===== src/rtl/bitwise_lu_seq.sv =====
// Multi-cycle bitwise logic unit: processes CHUNK bits of a/b per cycle over WIDTH/CHUNK RUN cycles.
// Optional result-is-zero flag enabled by defining BITWISE_LU_ZERO_FLAG_EN.
module bitwise_lu_seq #(
  parameter int WIDTH = 32,
  parameter int CHUNK = 8
) (
  input  logic             clk,
  input  logic             rst,
  input  logic             start,
  input  logic [1:0]       op,
  input  logic [WIDTH-1:0] a,
  input  logic [WIDTH-1:0] b,
  output logic             busy,
  output logic             done,
  output logic [WIDTH-1:0] result,
  output logic             zero
);

  localparam int N  = WIDTH / CHUNK;
  localparam int CW = (N > 0) ? $clog2(N + 1) : 1;

  localparam logic [1:0] IDLE = 2'd0;
  localparam logic [1:0] RUN  = 2'd1;
  localparam logic [1:0] DONE = 2'd2;

  localparam logic [1:0] OP_AND = 2'b00;
  localparam logic [1:0] OP_OR  = 2'b01;
  localparam logic [1:0] OP_XOR = 2'b10;

  if ((WIDTH % CHUNK) != 0 || CHUNK < 1) begin : g_bad_params
    $error("bitwise_lu_seq: WIDTH must be a positive multiple of CHUNK");
  end

  logic [1:0]       state;
  logic [CW-1:0]    cnt;
  logic [WIDTH-1:0] a_q;
  logic [WIDTH-1:0] b_q;
  logic [1:0]       op_q;
  logic [31:0]      off;
  logic [CHUNK-1:0] a_sl;
  logic [CHUNK-1:0] b_sl;
  logic [CHUNK-1:0] r_sl;
  logic [WIDTH-1:0] next_result;
  logic             accept;
  logic             last;

  assign accept = start && (state != RUN);
  assign last   = (cnt == CW'(N - 1));
  assign busy   = (state == RUN);
  assign done   = (state == DONE);

  // Current slice of the latched operands and the result with that slice replaced.
  always_comb begin
    off  = 32'(cnt) * 32'(CHUNK);
    a_sl = a_q[off +: CHUNK];
    b_sl = b_q[off +: CHUNK];
    case (op_q)
      OP_AND:  r_sl = a_sl & b_sl;
      OP_OR:   r_sl = a_sl | b_sl;
      OP_XOR:  r_sl = a_sl ^ b_sl;
      default: r_sl = ~(a_sl | b_sl);
    endcase
    next_result = result;
    next_result[off +: CHUNK] = r_sl;
  end

  always_ff @(posedge clk or posedge rst) begin
    if (rst) begin
      state  <= IDLE;
      cnt    <= '0;
      a_q    <= '0;
      b_q    <= '0;
      op_q   <= OP_AND;
      result <= '0;
    end else begin
      case (state)
        RUN: begin
          result <= next_result;
          if (last) begin
            cnt   <= '0;
            state <= DONE;
          end else begin
            cnt <= cnt + CW'(1);
          end
        end
        default: begin
          // IDLE and DONE both accept a new request; DONE otherwise falls back to IDLE.
          if (accept) begin
            a_q   <= a;
            b_q   <= b;
            op_q  <= op;
            cnt   <= '0;
            state <= RUN;
          end else begin
            state <= IDLE;
          end
        end
      endcase
    end
  end

`ifdef BITWISE_LU_ZERO_FLAG_EN
  logic zero_q;

  // Flag captured from the completed result on entry to DONE, cleared by the next accepted start.
  always_ff @(posedge clk or posedge rst) begin
    if (rst) begin
      zero_q <= 1'b0;
    end else if (accept) begin
      zero_q <= 1'b0;
    end else if (state == RUN && last) begin
      zero_q <= (next_result == '0);
    end
  end

  assign zero = zero_q;
`else
  assign zero = 1'b0;
`endif

endmodule


===== config.mk =====
export PLATFORM = ihp-sg13g2
export DESIGN_NAME = bitwise_lu_seq
export DESIGN_NICKNAME = d
export VERILOG_FILES = /design/src/rtl/bitwise_lu_seq.sv
export SDC_FILE = /design/constraint.sdc
export NUM_CORES = 1
export LEC_CHECK = 0
export BUFFER_PORTS_ARGS = -buffer_cell sg13g2_buf_4
export CAP_MARGIN = 0
export CORE_MARGIN = 30
export CORE_UTILIZATION = 45
export CTS_CLUSTER_DIAMETER = 50
export DETAILED_ROUTE_END_ITERATION = 12
export GPL_ROUTABILITY_DRIVEN = 0
export PLACE_DENSITY_LB_ADDON = 0.25
export SYNTH_ARGS = -nofsm -noshare
export SYNTH_HDL_FRONTEND = slang
export SYNTH_SLANG_ARGS = --single-unit

===== constraint.sdc =====
create_clock -name clk -period 2.44 [get_ports clk]
set_clock_uncertainty 0.05 [all_clocks]
set_input_delay 0.366 -clock clk [delete_from_list [all_inputs] [get_ports clk]]
set_output_delay 0.366 -clock clk [all_outputs]
set_load 0.03 [all_outputs]

==> results of run 1 <==
## cells by family (layout without fill, tap and decap cells)
| group | after synthesis | count (layout) | share of synthesized area |
|---|---|---|---|
| AND/OR/NAND/NOR | 73 | 73 | 0.05894 |
| AO/OA/AOI/OAI | 57 | 57 | 0.05589 |
| other | 1 | 1 | 0.0007605 |
| multiplexers | 126 | 126 | 0.2835 |
| flip-flops | 103 | 103 | 0.5287 |
| XOR/XNOR | 16 | 16 | 0.02433 |
| buffers and inverters | 36 | 184 | 0.04791 |
## worst min path at each step
stage	startpoint	endpoint	depth (start not counted)
after global placement	cnt[2]	cnt[2]	1
after global routing	a[26]	a_q[26]	2
after CTS	a[25]	a_q[25]	2
after floorplan	cnt[2]	cnt[2]	1
after detailed placement	cnt[2]	cnt[2]	1
final	a[18]	a_q[18]	2
## area by class of cell
class / instances / area (sq um)
Fill cell: 1048 / 9047
Sequential cell: 103 / 5046
Multi-Input combinational cell: 272 / 4033
Timing Repair Buffer: 151 / 1853
Clock buffer: 17 / 749.3
Clock inverter: 9 / 48.99
Inverter: 7 / 38.10
Tie cell: 1 / 7.258
## critical path, cell delays in order (launching register included)
cell and delay, ps:
sg13g2_dfrbpq_1 310, sg13g2_buf_1 190, sg13g2_buf_1 240, sg13g2_mux2_1 240, sg13g2_xor2_1 120, sg13g2_mux4_1 200
sg13g2_o21ai_1 200, sg13g2_o21ai_1 130
## state kept, by name (all words and copies together) (netlist names)
| name | count |
|---|---|
| op_q | 2 |
| cnt | 3 |
| state | 2 |
| result | 32 |
| a_q | 32 |
| b_q | 32 |
## routing by layer
layer	wire length, um	global-route usage	vias to the layer above
Metal1	-	-	1865
Metal3	8772	0.1029	53
Metal2	9514	0.1428	1563
Metal5	27	0	-
Metal4	244	0	3
## metrics by stage
stage | util | instances
floorplan | - | 412
global placement | 0.5272 | 534
detailed placement | 0.5272 | 534
CTS | 0.5655 | 560
global route | 0.5655 | 560
finish | 0.5655 | 560
## report_power, final
part | switching, uW | total (uW) | internal (uW)
logic | 1530 | 3340 | 1800
clock network | 490 | 1480 | 992
registers | 411 | 3860 | 3440
total | 2440 | 8680 | 6240
## synth_stat cells
cell | count | share of area
sg13g2_a21oi_1 | 8 | 0.0076
sg13g2_buf_1 | 13 | 0.0099
sg13g2_nand3b_1 | 1 | 0.0013
sg13g2_dfrbpq_1 | 103 | 0.53
sg13g2_buf_8 | 2 | 0.0049
sg13g2_nor2_1 | 30 | 0.023
sg13g2_inv_1 | 7 | 0.0040
sg13g2_nor2b_1 | 1 | 0.00095
sg13g2_nor4_1 | 1 | 0.0011
sg13g2_nand3_1 | 6 | 0.0057
sg13g2_and2_1 | 1 | 0.00095
sg13g2_nand2_1 | 30 | 0.023
sg13g2_mux4_1 | 21 | 0.084
sg13g2_mux2_1 | 105 | 0.20
sg13g2_nand2b_1 | 2 | 0.0019
sg13g2_buf_16 | 4 | 0.019
sg13g2_a221oi_1 | 2 | 0.0030
sg13g2_a22oi_1 | 1 | 0.0011
sg13g2_xor2_1 | 16 | 0.024
sg13g2_a21o_1 | 1 | 0.0013
sg13g2_buf_4 | 1 | 0.0015
sg13g2_and3_1 | 1 | 0.0013
sg13g2_o21ai_1 | 45 | 0.043
sg13g2_tielo | 1 | 0.00076
sg13g2_buf_2 | 9 | 0.0086
==> load_flow_metrics.sql, run 1 <==
INSERT INTO impl_metrics (metric_group, metric, value, unit) VALUES
('worst_setup_path', 'crit_path_start', 'cnt[0]', ''),
('detailed_routing', 'via_cell_ratio', '6.221', ''),
('clocking', 'clkSlewWorstSetupHoldPaths', '30', 'ps'),
('detailed_routing', 'antenna_violating_nets_post_route', '0', ''),
('clocking', 'clock_path_buffers', '2', ''),
('place', 'pre_cts_ws', '654.9', 'ps'),
('floorplan', 'x_dimension_of_the_die', '205.6', 'um'),
('floorplan', 'coreArea', '20820', 'sq um'),
('worst_setup_path', 'worst-r2r-cell-count', '7', ''),
('floorplan', 'fp-row-count', '38', ''),
('worst_setup_path', 'rrSetupSlack', '630', 'ps'),
('floorplan', 'die_h', '205.6', 'um'),
('timing', 'fin_crit_sh', '0.7418', ''),
('timing', 'tightest_slew', '374.8', 'ps'),
('global_routing', 'overflow', '0', ''),
('timing', 'slew_violations', '0', ''),
('timing', 'fanout_violations', '1', ''),
('cells_and_area', 'drive_above_1_share', '0.2232', ''),
('global_routing', 'grt_antenna_before_repair', '0', ''),
('cells_and_area', 'antenna_cells_inserted', '0', ''),
('worst_setup_path', 'worst-setup-path-type', 'flip-flop to flip-flop', ''),
('clocking', 'postCtsHoldBufs', '0', ''),
('cells_and_area', 'finalInstanceArea', '11780', 'sq um'),
('detailed_routing', 'drc_violations', '0', ''),
('floorplan', 'design.die.area', '42280', 'sq um'),
('timing', 'worst_hold_slack', '209.7', 'ps'),
('status', 'run_status', 'finished, violations left', ''),
('worst_setup_path', 'crit_fanout', '8', ''),
('timing', 'layout_min_cycle_time', '1810', 'ps'),
('timing', 'setup_viol_count_final', '0', ''),
('synthesis', 'synth_cell_type_count', '25', ''),
('synthesis', 'post_synth_instance_area', '9544', 'sq um'),
('cells_and_area', 'final_nets', '622', ''),
('clocking', 'cts_root_buf', 'sg13g2_buf_8', ''),
('floorplan', 'number_of_tap_cells_inserted', '0', ''),
('synthesis', 'synth.yosys.seq_area_share', '0.5287', ''),
('synthesis', 'synth_fp_nets', '481', ''),
('clocking', 'tritoncts', 'built', ''),
('pwr', 'power.total', '8677', 'uW'),
('timing', 'final_hold_viol_count', '0', ''),
('status', 'violations', 'max-fanout violations', ''),
('floorplan', 'initial_core_util', '0.4583', ''),
('synthesis', 'yosysWarningCount', '1', ''),
('job', 'drv.max_cap_violation_count', '0', ''),
('global_routing', 'pin_count_of_the_biggest_net_entering_global_routing', '17', ''),
('place', 'post_dp_cell_area', '10980', 'sq um'),
('synthesis', 'netlist_instances', '412', ''),
('worst_setup_path', 'timing.critical_path.arrival', '1920', 'ps'),
('pwr', 'power_per_standard_cell_area', '736.8', 'nW/um^2'),
('place', 'dp_hpwl', '14.87', 'mm'),
('worst_setup_path', 'timing.critical_path.from_type', 'flip-flop', ''),
('detailed_routing', 'routed-via-count', '3484', ''),
('clocking', 'cts_buffers', '17', ''),
('pwr', 'ir_worst_vdd', '0.006824', 'V'),
('global_routing', 'grt_util_all_layers', '0.06048', ''),
('worst_setup_path', 'worstSetupEndpointType', 'flip-flop', ''),
('cells_and_area', 'mostFrequentLayoutCells', '105 x sg13g2_mux2_1, 103 x sg13g2_dfrbpq_1, 103 x sg13g2_buf_4', ''),
('detailed_routing', 'violation_count_after_the_first_detailed_route_iteration', '123', ''),
('clocking', 'postCtsSetupRepairBufs', '0', ''),
('worst_setup_path', 'regToRegStartpoint', 'cnt[0]', ''),
('clocking', 'insertion_delay', '290', 'ps'),
('global_routing', 'via_count_of_the_first_global_routing_pass', '3888', ''),
('timing', 'grt_setup_unrepaired', 'false', ''),
('timing', 'maxClockFrequency', '552.5', 'MHz'),
('detailed_routing', 'wl', '18.56', 'mm'),
('clocking', 'post_cts_resize_count', '0', ''),
('clocking', 'htree_num_levels', '4', ''),
('detailed_routing', 'post_drt_wl_per_cell', '33.14', 'um'),
('worst_setup_path', 'worst_setup_path_endpoint', 'result[1]', ''),
('cells_and_area', 'flow.area_growth_from_synthesis', '23.38', '%'),
('cells_and_area', 'layout.cells.most_common', 'sg13g2_mux2_1', '');
Note: power is estimated with default switching activity, not from simulation.
==> run 2, diff against run 1 <==
- ABC_AREA: not set -> 1
- clock period: 2.44 -> 1.6 ns (I/O delays scaled with it)
==> load_flow_metrics.sql, run 2 <==
INSERT INTO impl_metrics (metric_group, metric, value, unit) VALUES
('synthesis', 'synth_top_cells_by_area', 'sg13g2_dfrbpq_1 54%, sg13g2_nand2_1 14%, sg13g2_mux2_1 11%, sg13g2_nor2_1 3.8%, sg13g2_nand2_2 2.6%', ''),
('global_routing', 'grt_antenna_before_repair', '0', ''),
('floorplan', 'die_h', '203.6', 'um'),
('worst_setup_path', 'worstSetupEndpointType', 'flip-flop', ''),
('timing', 'slew_violations', '0', ''),
('synthesis', 'synthDominantCellAreaShare', '0.5437', ''),
('synthesis', 'post_synth_instance_area', '9281', 'sq um'),
('worst_setup_path', 'critical_path.most_common_cell', 'sg13g2_nand2_1', ''),
('timing', 'fanout_violations', '1', ''),
('synthesis', 'synthSimpleGateAreaFrac', '0.2510', ''),
('worst_setup_path', 'crit_chain', 'buf_2 > buf_4 > nand3_1 > nand2_1 > nor2_1 > nor2b_1 > nand2_2 > nand2_1 > nand2_1 > nand2_1 > nand2_2 > nand2_1 > nand2_1', ''),
('synthesis', 'synth_xor_xnor_area_share', '0', ''),
('status', 'violations', 'max-fanout violations', ''),
('timing', 'final.setup.tns', '0', 'ps'),
('min_path', 'hold_path.class', 'input port to flip-flop', ''),
('worst_setup_path', 'timing.critical_path.required', '1720', 'ps'),
('cells_and_area', 'fillerInstances', '1064', ''),
('synthesis', 'yosys_most_used_dff', 'sg13g2_dfrbpq_1', ''),
('pwr', 'power_per_standard_cell_area', '1056', 'nW/um^2'),
('worst_setup_path', 'timing.critical_path.arrival', '1570', 'ps'),
('floorplan', 'coreArea', '20010', 'sq um'),
('clocking', 'clock_path_buffers', '2', ''),
('detailed_routing', 'wl', '19.48', 'mm'),
('timing', 'slew_headroom', '0.8953', ''),
('status', 'run_status', 'finished, violations left', ''),
('detailed_routing', 'via_cell_ratio', '5.573', ''),
('place', 'dp_hpwl', '15.52', 'mm'),
('pwr', 'power.total', '12310', 'uW'),
('detailed_routing', 'violation_count_after_the_first_detailed_route_iteration', '182', ''),
('global_routing', 'overflow', '0', ''),
('synthesis', 'synth-seq-cells', '103', ''),
('detailed_routing', 'post_drt_wl_per_cell', '27.99', 'um'),
('synthesis', 'synth_fp_nets', '605', ''),
('pwr', 'ir_worst_vdd', '0.03054', 'V'),
('global_routing', 'grt_util_all_layers', '0.06369', ''),
('cells_and_area', 'final_nets', '758', ''),
('global_routing', 'via_count_of_the_first_global_routing_pass', '4262', ''),
('synthesis', 'top_cell_types_by_occurrence_after_synthesis', '181 x sg13g2_nand2_1, 103 x sg13g2_dfrbpq_1, 57 x sg13g2_mux2_1', ''),
('timing', 'grt_setup_unrepaired', 'false', ''),
('synthesis', 'yosysWarningCount', '1', ''),
('place', 'buffer_ports.inserted', '102', ''),
('cells_and_area', 'flow.area_growth_from_synthesis', '25.67', '%'),
('worst_setup_path', 'crit_fanout', '8', ''),
('synthesis', 'synth_comb_area_leader', 'simple AND/OR/NAND/NOR gates', ''),
('detailed_routing', 'drc_violations', '0', ''),
('clocking', 'postCtsSetupRepairBufs', '0', ''),
('floorplan', 'initial_core_util', '0.4639', ''),
('worst_setup_path', 'critical_path.max_stage_delay', '230', 'ps'),
('synthesis', 'synth_compound_gate_area_share', '0.03206', ''),
('detailed_routing', 'drt_pre_antenna_iters', '4', ''),
('worst_setup_path', 'worst-setup-path-type', 'flip-flop to flip-flop', ''),
('worst_setup_path', 'path_buf_inv', '2', ''),
('floorplan', 'fp-row-count', '37', ''),
('synthesis', 'avgSynthCellArea', '17.31', 'sq um'),
('detailed_routing', 'wl_metal2', '9.921', 'mm'),
('timing', 'maxClockFrequency', '691.6', 'MHz'),
('detailed_routing', 'routed-via-count', '3879', ''),
('synthesis', 'netlist_instances', '536', ''),
('cells_and_area', 'mostFrequentLayoutCells', '181 x sg13g2_nand2_1, 105 x sg13g2_buf_4, 101 x sg13g2_dfrbpq_1', ''),
('timing', 'setup_viol_count_final', '0', ''),
('timing', 'worst_hold_slack', '77.13', 'ps'),
('worst_setup_path', 'slowest_stage', 'sg13g2_dfrbpq_2', ''),
('synthesis', 'synth.yosys.seq_area_share', '0.5437', ''),
('timing', 'layout_min_cycle_time', '1446', 'ps'),
('clocking', 'cts_root_buf', 'sg13g2_buf_8', ''),
('detailed_routing', 'wl_metal4', '324', 'um'),
('floorplan', 'design.die.area', '41460', 'sq um'),
('job', 'drv.max_cap_violation_count', '0', ''),
('cells_and_area', 'antenna_cells_inserted', '0', ''),
('clocking', 'insertion_delay', '300', 'ps'),
('clocking', 'htree_num_levels', '4', ''),
('detailed_routing', 'detailroute.wirelength.metal3', '9.235', 'mm'),
('global_routing', 'grt_first_pass_wirelength', '29.64', 'mm'),
('cells_and_area', 'layout_top_registers', 'a_q (32), b_q (32), result (32)', ''),
('global_routing', 'pin_count_of_the_biggest_net_entering_global_routing', '17', ''),
('clocking', 'cts_buffers', '17', ''),
('clocking', 'tritoncts', 'built', ''),
('clocking', 'clkSlewWorstSetupHoldPaths', '30', 'ps'),
('cells_and_area', 'drive_above_1_share', '0.2874', ''),
('clocking', 'clock-sinks', '103', ''),
('detailed_routing', 'antenna_violating_nets_post_route', '0', ''),
('worst_setup_path', 'timing.critical_path.from_type', 'flip-flop', ''),
('synthesis', 'synth_top_cell_by_area', 'sg13g2_dfrbpq_1', ''),
('synthesis', 'synthMostInstantiatedCell', 'sg13g2_nand2_1', ''),
('timing', 'fin_crit_sh', '0.9038', ''),
('floorplan', 'ios', '104', ''),
('worst_setup_path', 'critical_path.top_delay_family', 'simple AND/OR/NAND/NOR gates', ''),
('detailed_routing', 'highest-signal-layer', 'Metal4', ''),
('synthesis', 'synth_cell_type_count', '21', ''),
('floorplan', 'number_of_tap_cells_inserted', '0', ''),
('pwr', 'cellLeakagePower', '0.6108', 'uW'),
('timing', 'final_hold_viol_count', '0', ''),
('floorplan', 'x_dimension_of_the_die', '203.6', 'um'),
('cells_and_area', 'layout.cells.most_common', 'sg13g2_nand2_1', ''),
('synthesis', 'synth.area.mux_share', '0.1114', ''),
('timing', 'tightest_slew', '262.5', 'ps');
-- run 2: kinds of logic after synthesis --
kind of cell	Yosys count
flip-flops	103
buffers and inverters	51
AND/OR/NAND/NOR	296
multiplexers	57
AO/OA/AOI/OAI	28
other	1
-- run 2: worst paths after layout --
check | startpoint | endpoint | slack, ps | depth (start not counted)
max | cnt[0] | result[23] | 150 | 13
min in group asynchronous | rst | a_q[4] | 180 | 2
max reg2reg | cnt[0] | result[23] | 150 | 13
max in group asynchronous | rst | result[10] | 800 | 4
min | op[1] | op_q[1] | 80 | 3
min reg2reg | result[11] | result[11] | 250 | 2
-- run 2: tightest hold or removal path: cells and delay by family --
kind / cells / cell delay [ps]
buf+inv: 1 / 60
simple gates: 1 / 60
compound gates: 1 / 30
-- run 2: power by group --
| group | total (uW) | internal, uW | switching (uW) |
|---|---|---|---|
| Sequential | 5630 | 5170 | 461 |
| Combinational | 4400 | 1860 | 2540 |
| Clock | 2280 | 1510 | 763 |
-- run 2: cell type report --
cell class,instances,area (sq um),area share
Inverter,30,196.0,0.01680
Sequential cell,103,5049,0.4329
Clock buffer,17,749.3,0.06425
Clock inverter,9,48.99,0.004200
Timing Repair Buffer,155,1950,0.1672
Multi-Input combinational cell,381,3661,0.3139
Tie cell,1,7.258,0.0006223
-- run 2: routing by layer --
metal | vias up | track usage
Metal1 | 2102 | -
Metal2 | 1733 | 0.1502
Metal4 | 0 | 0.001368
Metal5 | - | 0
Metal3 | 44 | 0.1076
-- run 2: stage by stage --
step	util	setup slack, ps	instance area [sq um]	cells
6_report	0.5830	154.0	11660	696
3_3_place_gp	0.5422	146.8	10850	670
4_1_cts	0.5821	72.01	11640	696
2_1_floorplan	-	201.1	9282	536
3_5_place_dp	0.5422	94.51	10850	670
5_1_grt	0.5830	2.094	11660	696
-- run 2: timing repair --
| item | 4_1_cts | 5_1_grt |
|---|---|---|
| hold buffers | 0 | 0 |
| hold endpoints to repair | 0 | 0 |
| endpoints found under the setup margin | 0 | 32 |
| resized for setup | 0 | 8 |
==> run 3, diff against run 2 <==
- CTS_BUF_LIST: not set -> sg13g2_buf_8
==> load_flow_metrics.sql, run 3 (synthesis results as in run 2) <==
INSERT INTO impl_metrics (metric_group, metric, value, unit) VALUES
('timing', 'final_critical_path_setup_slack', '149.9', 'ps'),
('timing', 'final_hold_viol_count', '0', ''),
('detailed_routing', 'drc_violations', '0', ''),
('floorplan', 'coreArea', '20010', 'sq um'),
('pwr', 'comb_power_share', '0.382', ''),
('detailed_routing', 'violation_count_after_the_first_detailed_route_iteration', '187', ''),
('pwr', 'clock_power_share', '0.125', ''),
('detailed_routing', 'wl', '19.23', 'mm'),
('clocking', 'tritoncts', 'built', ''),
('clocking', 'cts_buffers', '17', ''),
('min_path', 'hold_path.class', 'input port to flip-flop', ''),
('job', 'drv.max_cap_violation_count', '0', ''),
('clocking', 'clock-sinks', '103', ''),
('pwr', 'switchingPower', '3612', 'uW'),
('worst_setup_path', 'crit_fanout', '8', ''),
('global_routing', 'grt_antenna_before_repair', '0', ''),
('worst_setup_path', 'timing.critical_path.required', '1660', 'ps'),
('detailed_routing', 'via_cell_ratio', '5.557', ''),
('floorplan', 'fp-row-count', '37', ''),
('worst_setup_path', 'timing.critical_path.from_type', 'flip-flop', ''),
('cells_and_area', 'layout_top_registers', 'a_q (32), b_q (32), result (32)', ''),
('clocking', 'cts_root_buf', 'sg13g2_buf_8', ''),
('status', 'violations', 'max-fanout violations', ''),
('clocking', 'clock_path_buffers', '2', ''),
('cells_and_area', 'fillerInstances', '1101', ''),
('detailed_routing', 'routed-via-count', '3868', ''),
('detailed_routing', 'drt_pre_antenna_iters', '4', ''),
('cells_and_area', 'drive_above_1_share', '0.2802', ''),
('timing', 'slew_violations', '0', ''),
('worst_setup_path', 'worst-setup-path-type', 'flip-flop to flip-flop', ''),
('timing', 'fin_crit_sh', '0.9063', ''),
('floorplan', 'design.die.area', '41460', 'sq um'),
('timing', 'fanout_violations', '1', ''),
('cells_and_area', 'final_nets', '758', ''),
('place', 'buffer_ports.inserted', '102', ''),
('place', 'dp_hpwl', '15.52', 'mm'),
('timing', 'slew_headroom', '0.8944', ''),
('pwr', 'p_int', '7806', 'uW'),
('worst_setup_path', 'timing.critical_path.arrival', '1520', 'ps'),
('floorplan', 'die_h', '203.6', 'um'),
('floorplan', 'initial_core_util', '0.4639', ''),
('floorplan', 'x_dimension_of_the_die', '203.6', 'um'),
('cells_and_area', 'flow.area_growth_from_synthesis', '21.76', '%'),
('pwr', 'power_per_standard_cell_area', '1010', 'nW/um^2'),
('cells_and_area', 'layout.cells.most_common', 'sg13g2_nand2_1', ''),
('timing', 'final.setup.tns', '0', 'ps'),
('global_routing', 'pin_count_of_the_biggest_net_entering_global_routing', '17', ''),
('status', 'run_status', 'finished, violations left', ''),
('timing', 'tightest_slew', '264.7', 'ps'),
('timing', 'setup_viol_count_final', '0', ''),
('global_routing', 'grt_util_all_layers', '0.06292', ''),
('clocking', 'clkSlewWorstSetupHoldPaths', '30', 'ps'),
('clocking', 'insertion_delay', '230', 'ps'),
('pwr', 'sw_ratio', '0.3163', ''),
('global_routing', 'grt_first_pass_wirelength', '29.22', 'mm'),
('cells_and_area', 'antenna_cells_inserted', '0', ''),
('cells_and_area', 'mostFrequentLayoutCells', '181 x sg13g2_nand2_1, 104 x sg13g2_buf_4, 101 x sg13g2_dfrbpq_1', ''),
('timing', 'worst_hold_slack', '137.7', 'ps'),
('pwr', 'proportion_of_power_drawn_by_flip_flops_and_latches', '0.493', ''),
('timing', 'maxClockFrequency', '689.6', 'MHz'),
('pwr', 'cellLeakagePower', '0.6210', 'uW'),
('cells_and_area', 'number_of_cells_in_the_finished_layout_apart_from_fillers', '696', ''),
('timing', 'layout_min_cycle_time', '1450', 'ps'),
('cells_and_area', 'finalCoreUtilization', '0.5648', ''),
('worst_setup_path', 'worstSetupEndpointType', 'flip-flop', ''),
('detailed_routing', 'antenna_violating_nets_post_route', '0', ''),
('floorplan', 'ios', '104', ''),
('place', 'placed_insts', '670', ''),
('pwr', 'ir_worst_vdd', '0.02087', 'V'),
('global_routing', 'overflow', '0', ''),
('timing', 'grt_setup_unrepaired', 'false', ''),
('clocking', 'htree_num_levels', '4', ''),
('floorplan', 'number_of_tap_cells_inserted', '0', ''),
('place', 'pre_cts_ws', '94.51', 'ps'),
('detailed_routing', 'post_drt_wl_per_cell', '27.63', 'um'),
('global_routing', 'via_count_of_the_first_global_routing_pass', '4203', '');
==> run 3: cell types whose count changed in the layout (fill, tap and decap cells not counted) <==
cell | previous run | this run
sg13g2_buf_1 | 31 | 36
sg13g2_buf_16 | 16 | 0
sg13g2_buf_2 | 17 | 13
sg13g2_buf_4 | 105 | 104
sg13g2_buf_8 | 3 | 19
==> run 3: final timing paths <==
| kind | end | depth (start not counted) | slack [ps] | startpoint |
|---|---|---|---|---|
| max in group asynchronous | result[9] | 4 | 750 | rst |
| min in group asynchronous | a_q[4] | 2 | 240 | rst |
| min reg2reg | result[23] | 2 | 250 | result[23] |
| max | result[19] | 13 | 150 | cnt[1] |
| max reg2reg | result[19] | 13 | 150 | cnt[1] |
| min | a_q[8] | 3 | 140 | a[8] |
==> run 3: stage by stage <==
stage	area [sq um]	total power, uW
final	11300	11420
after global routing	11300	12110
after detailed placement	10850	10080
after floorplan	9282	8783
after global placement	10850	9974
after CTS	11300	11520
==> run 3: layout make-up <==
type	instances	area, sq um	area share
sequential	103	5049	0.4469
multi-input combinational	381	3661	0.3240
timing repair buffer	155	1936	0.1713
clock buffer	17	401.0	0.03548
inverter	30	196.0	0.01734
clock inverter	9	48.99	0.004335
tie	1	7.258	0.0006423
==> run 3: power groups by stage <==
stage | combinational, uW | clock (uW) | sequential [uW]
finish | 4360 | 1430 | 5630
global route | 4830 | 1550 | 5740
CTS | 4410 | 1460 | 5650
detailed placement | 4400 | 0 | 5670
global placement | 4310 | 0 | 5670
floorplan | 3020 | 0 | 5760
==> run 3: what timing repair did <==
item                       in CTS  in global routing
setup endpoints to repair       0                 25
setup buffers                   0                  0
gates resized for setup         0                  2
hold buffers                    0                  0
==> run 3: routing by layer <==
metal	routed length, um	global-route usage
Metal2	9668	0.1493
Metal3	9157	0.1067
Metal4	353	0
Metal5	53	0
==> run 3: critical path, cell delays in order (launching register included) <==
cell and delay [ps]:
sg13g2_dfrbpq_2 230, sg13g2_nor2_2 110, sg13g2_buf_1 190, sg13g2_nand2_1 80, sg13g2_nand2_1 60, sg13g2_nor2_1 80
sg13g2_nor2b_1 100, sg13g2_nand2_2 70, sg13g2_nand2_1 40, sg13g2_nand2_1 50, sg13g2_nand2_1 50, sg13g2_nand2_2 110
sg13g2_nand2_1 60, sg13g2_nand2_1 50
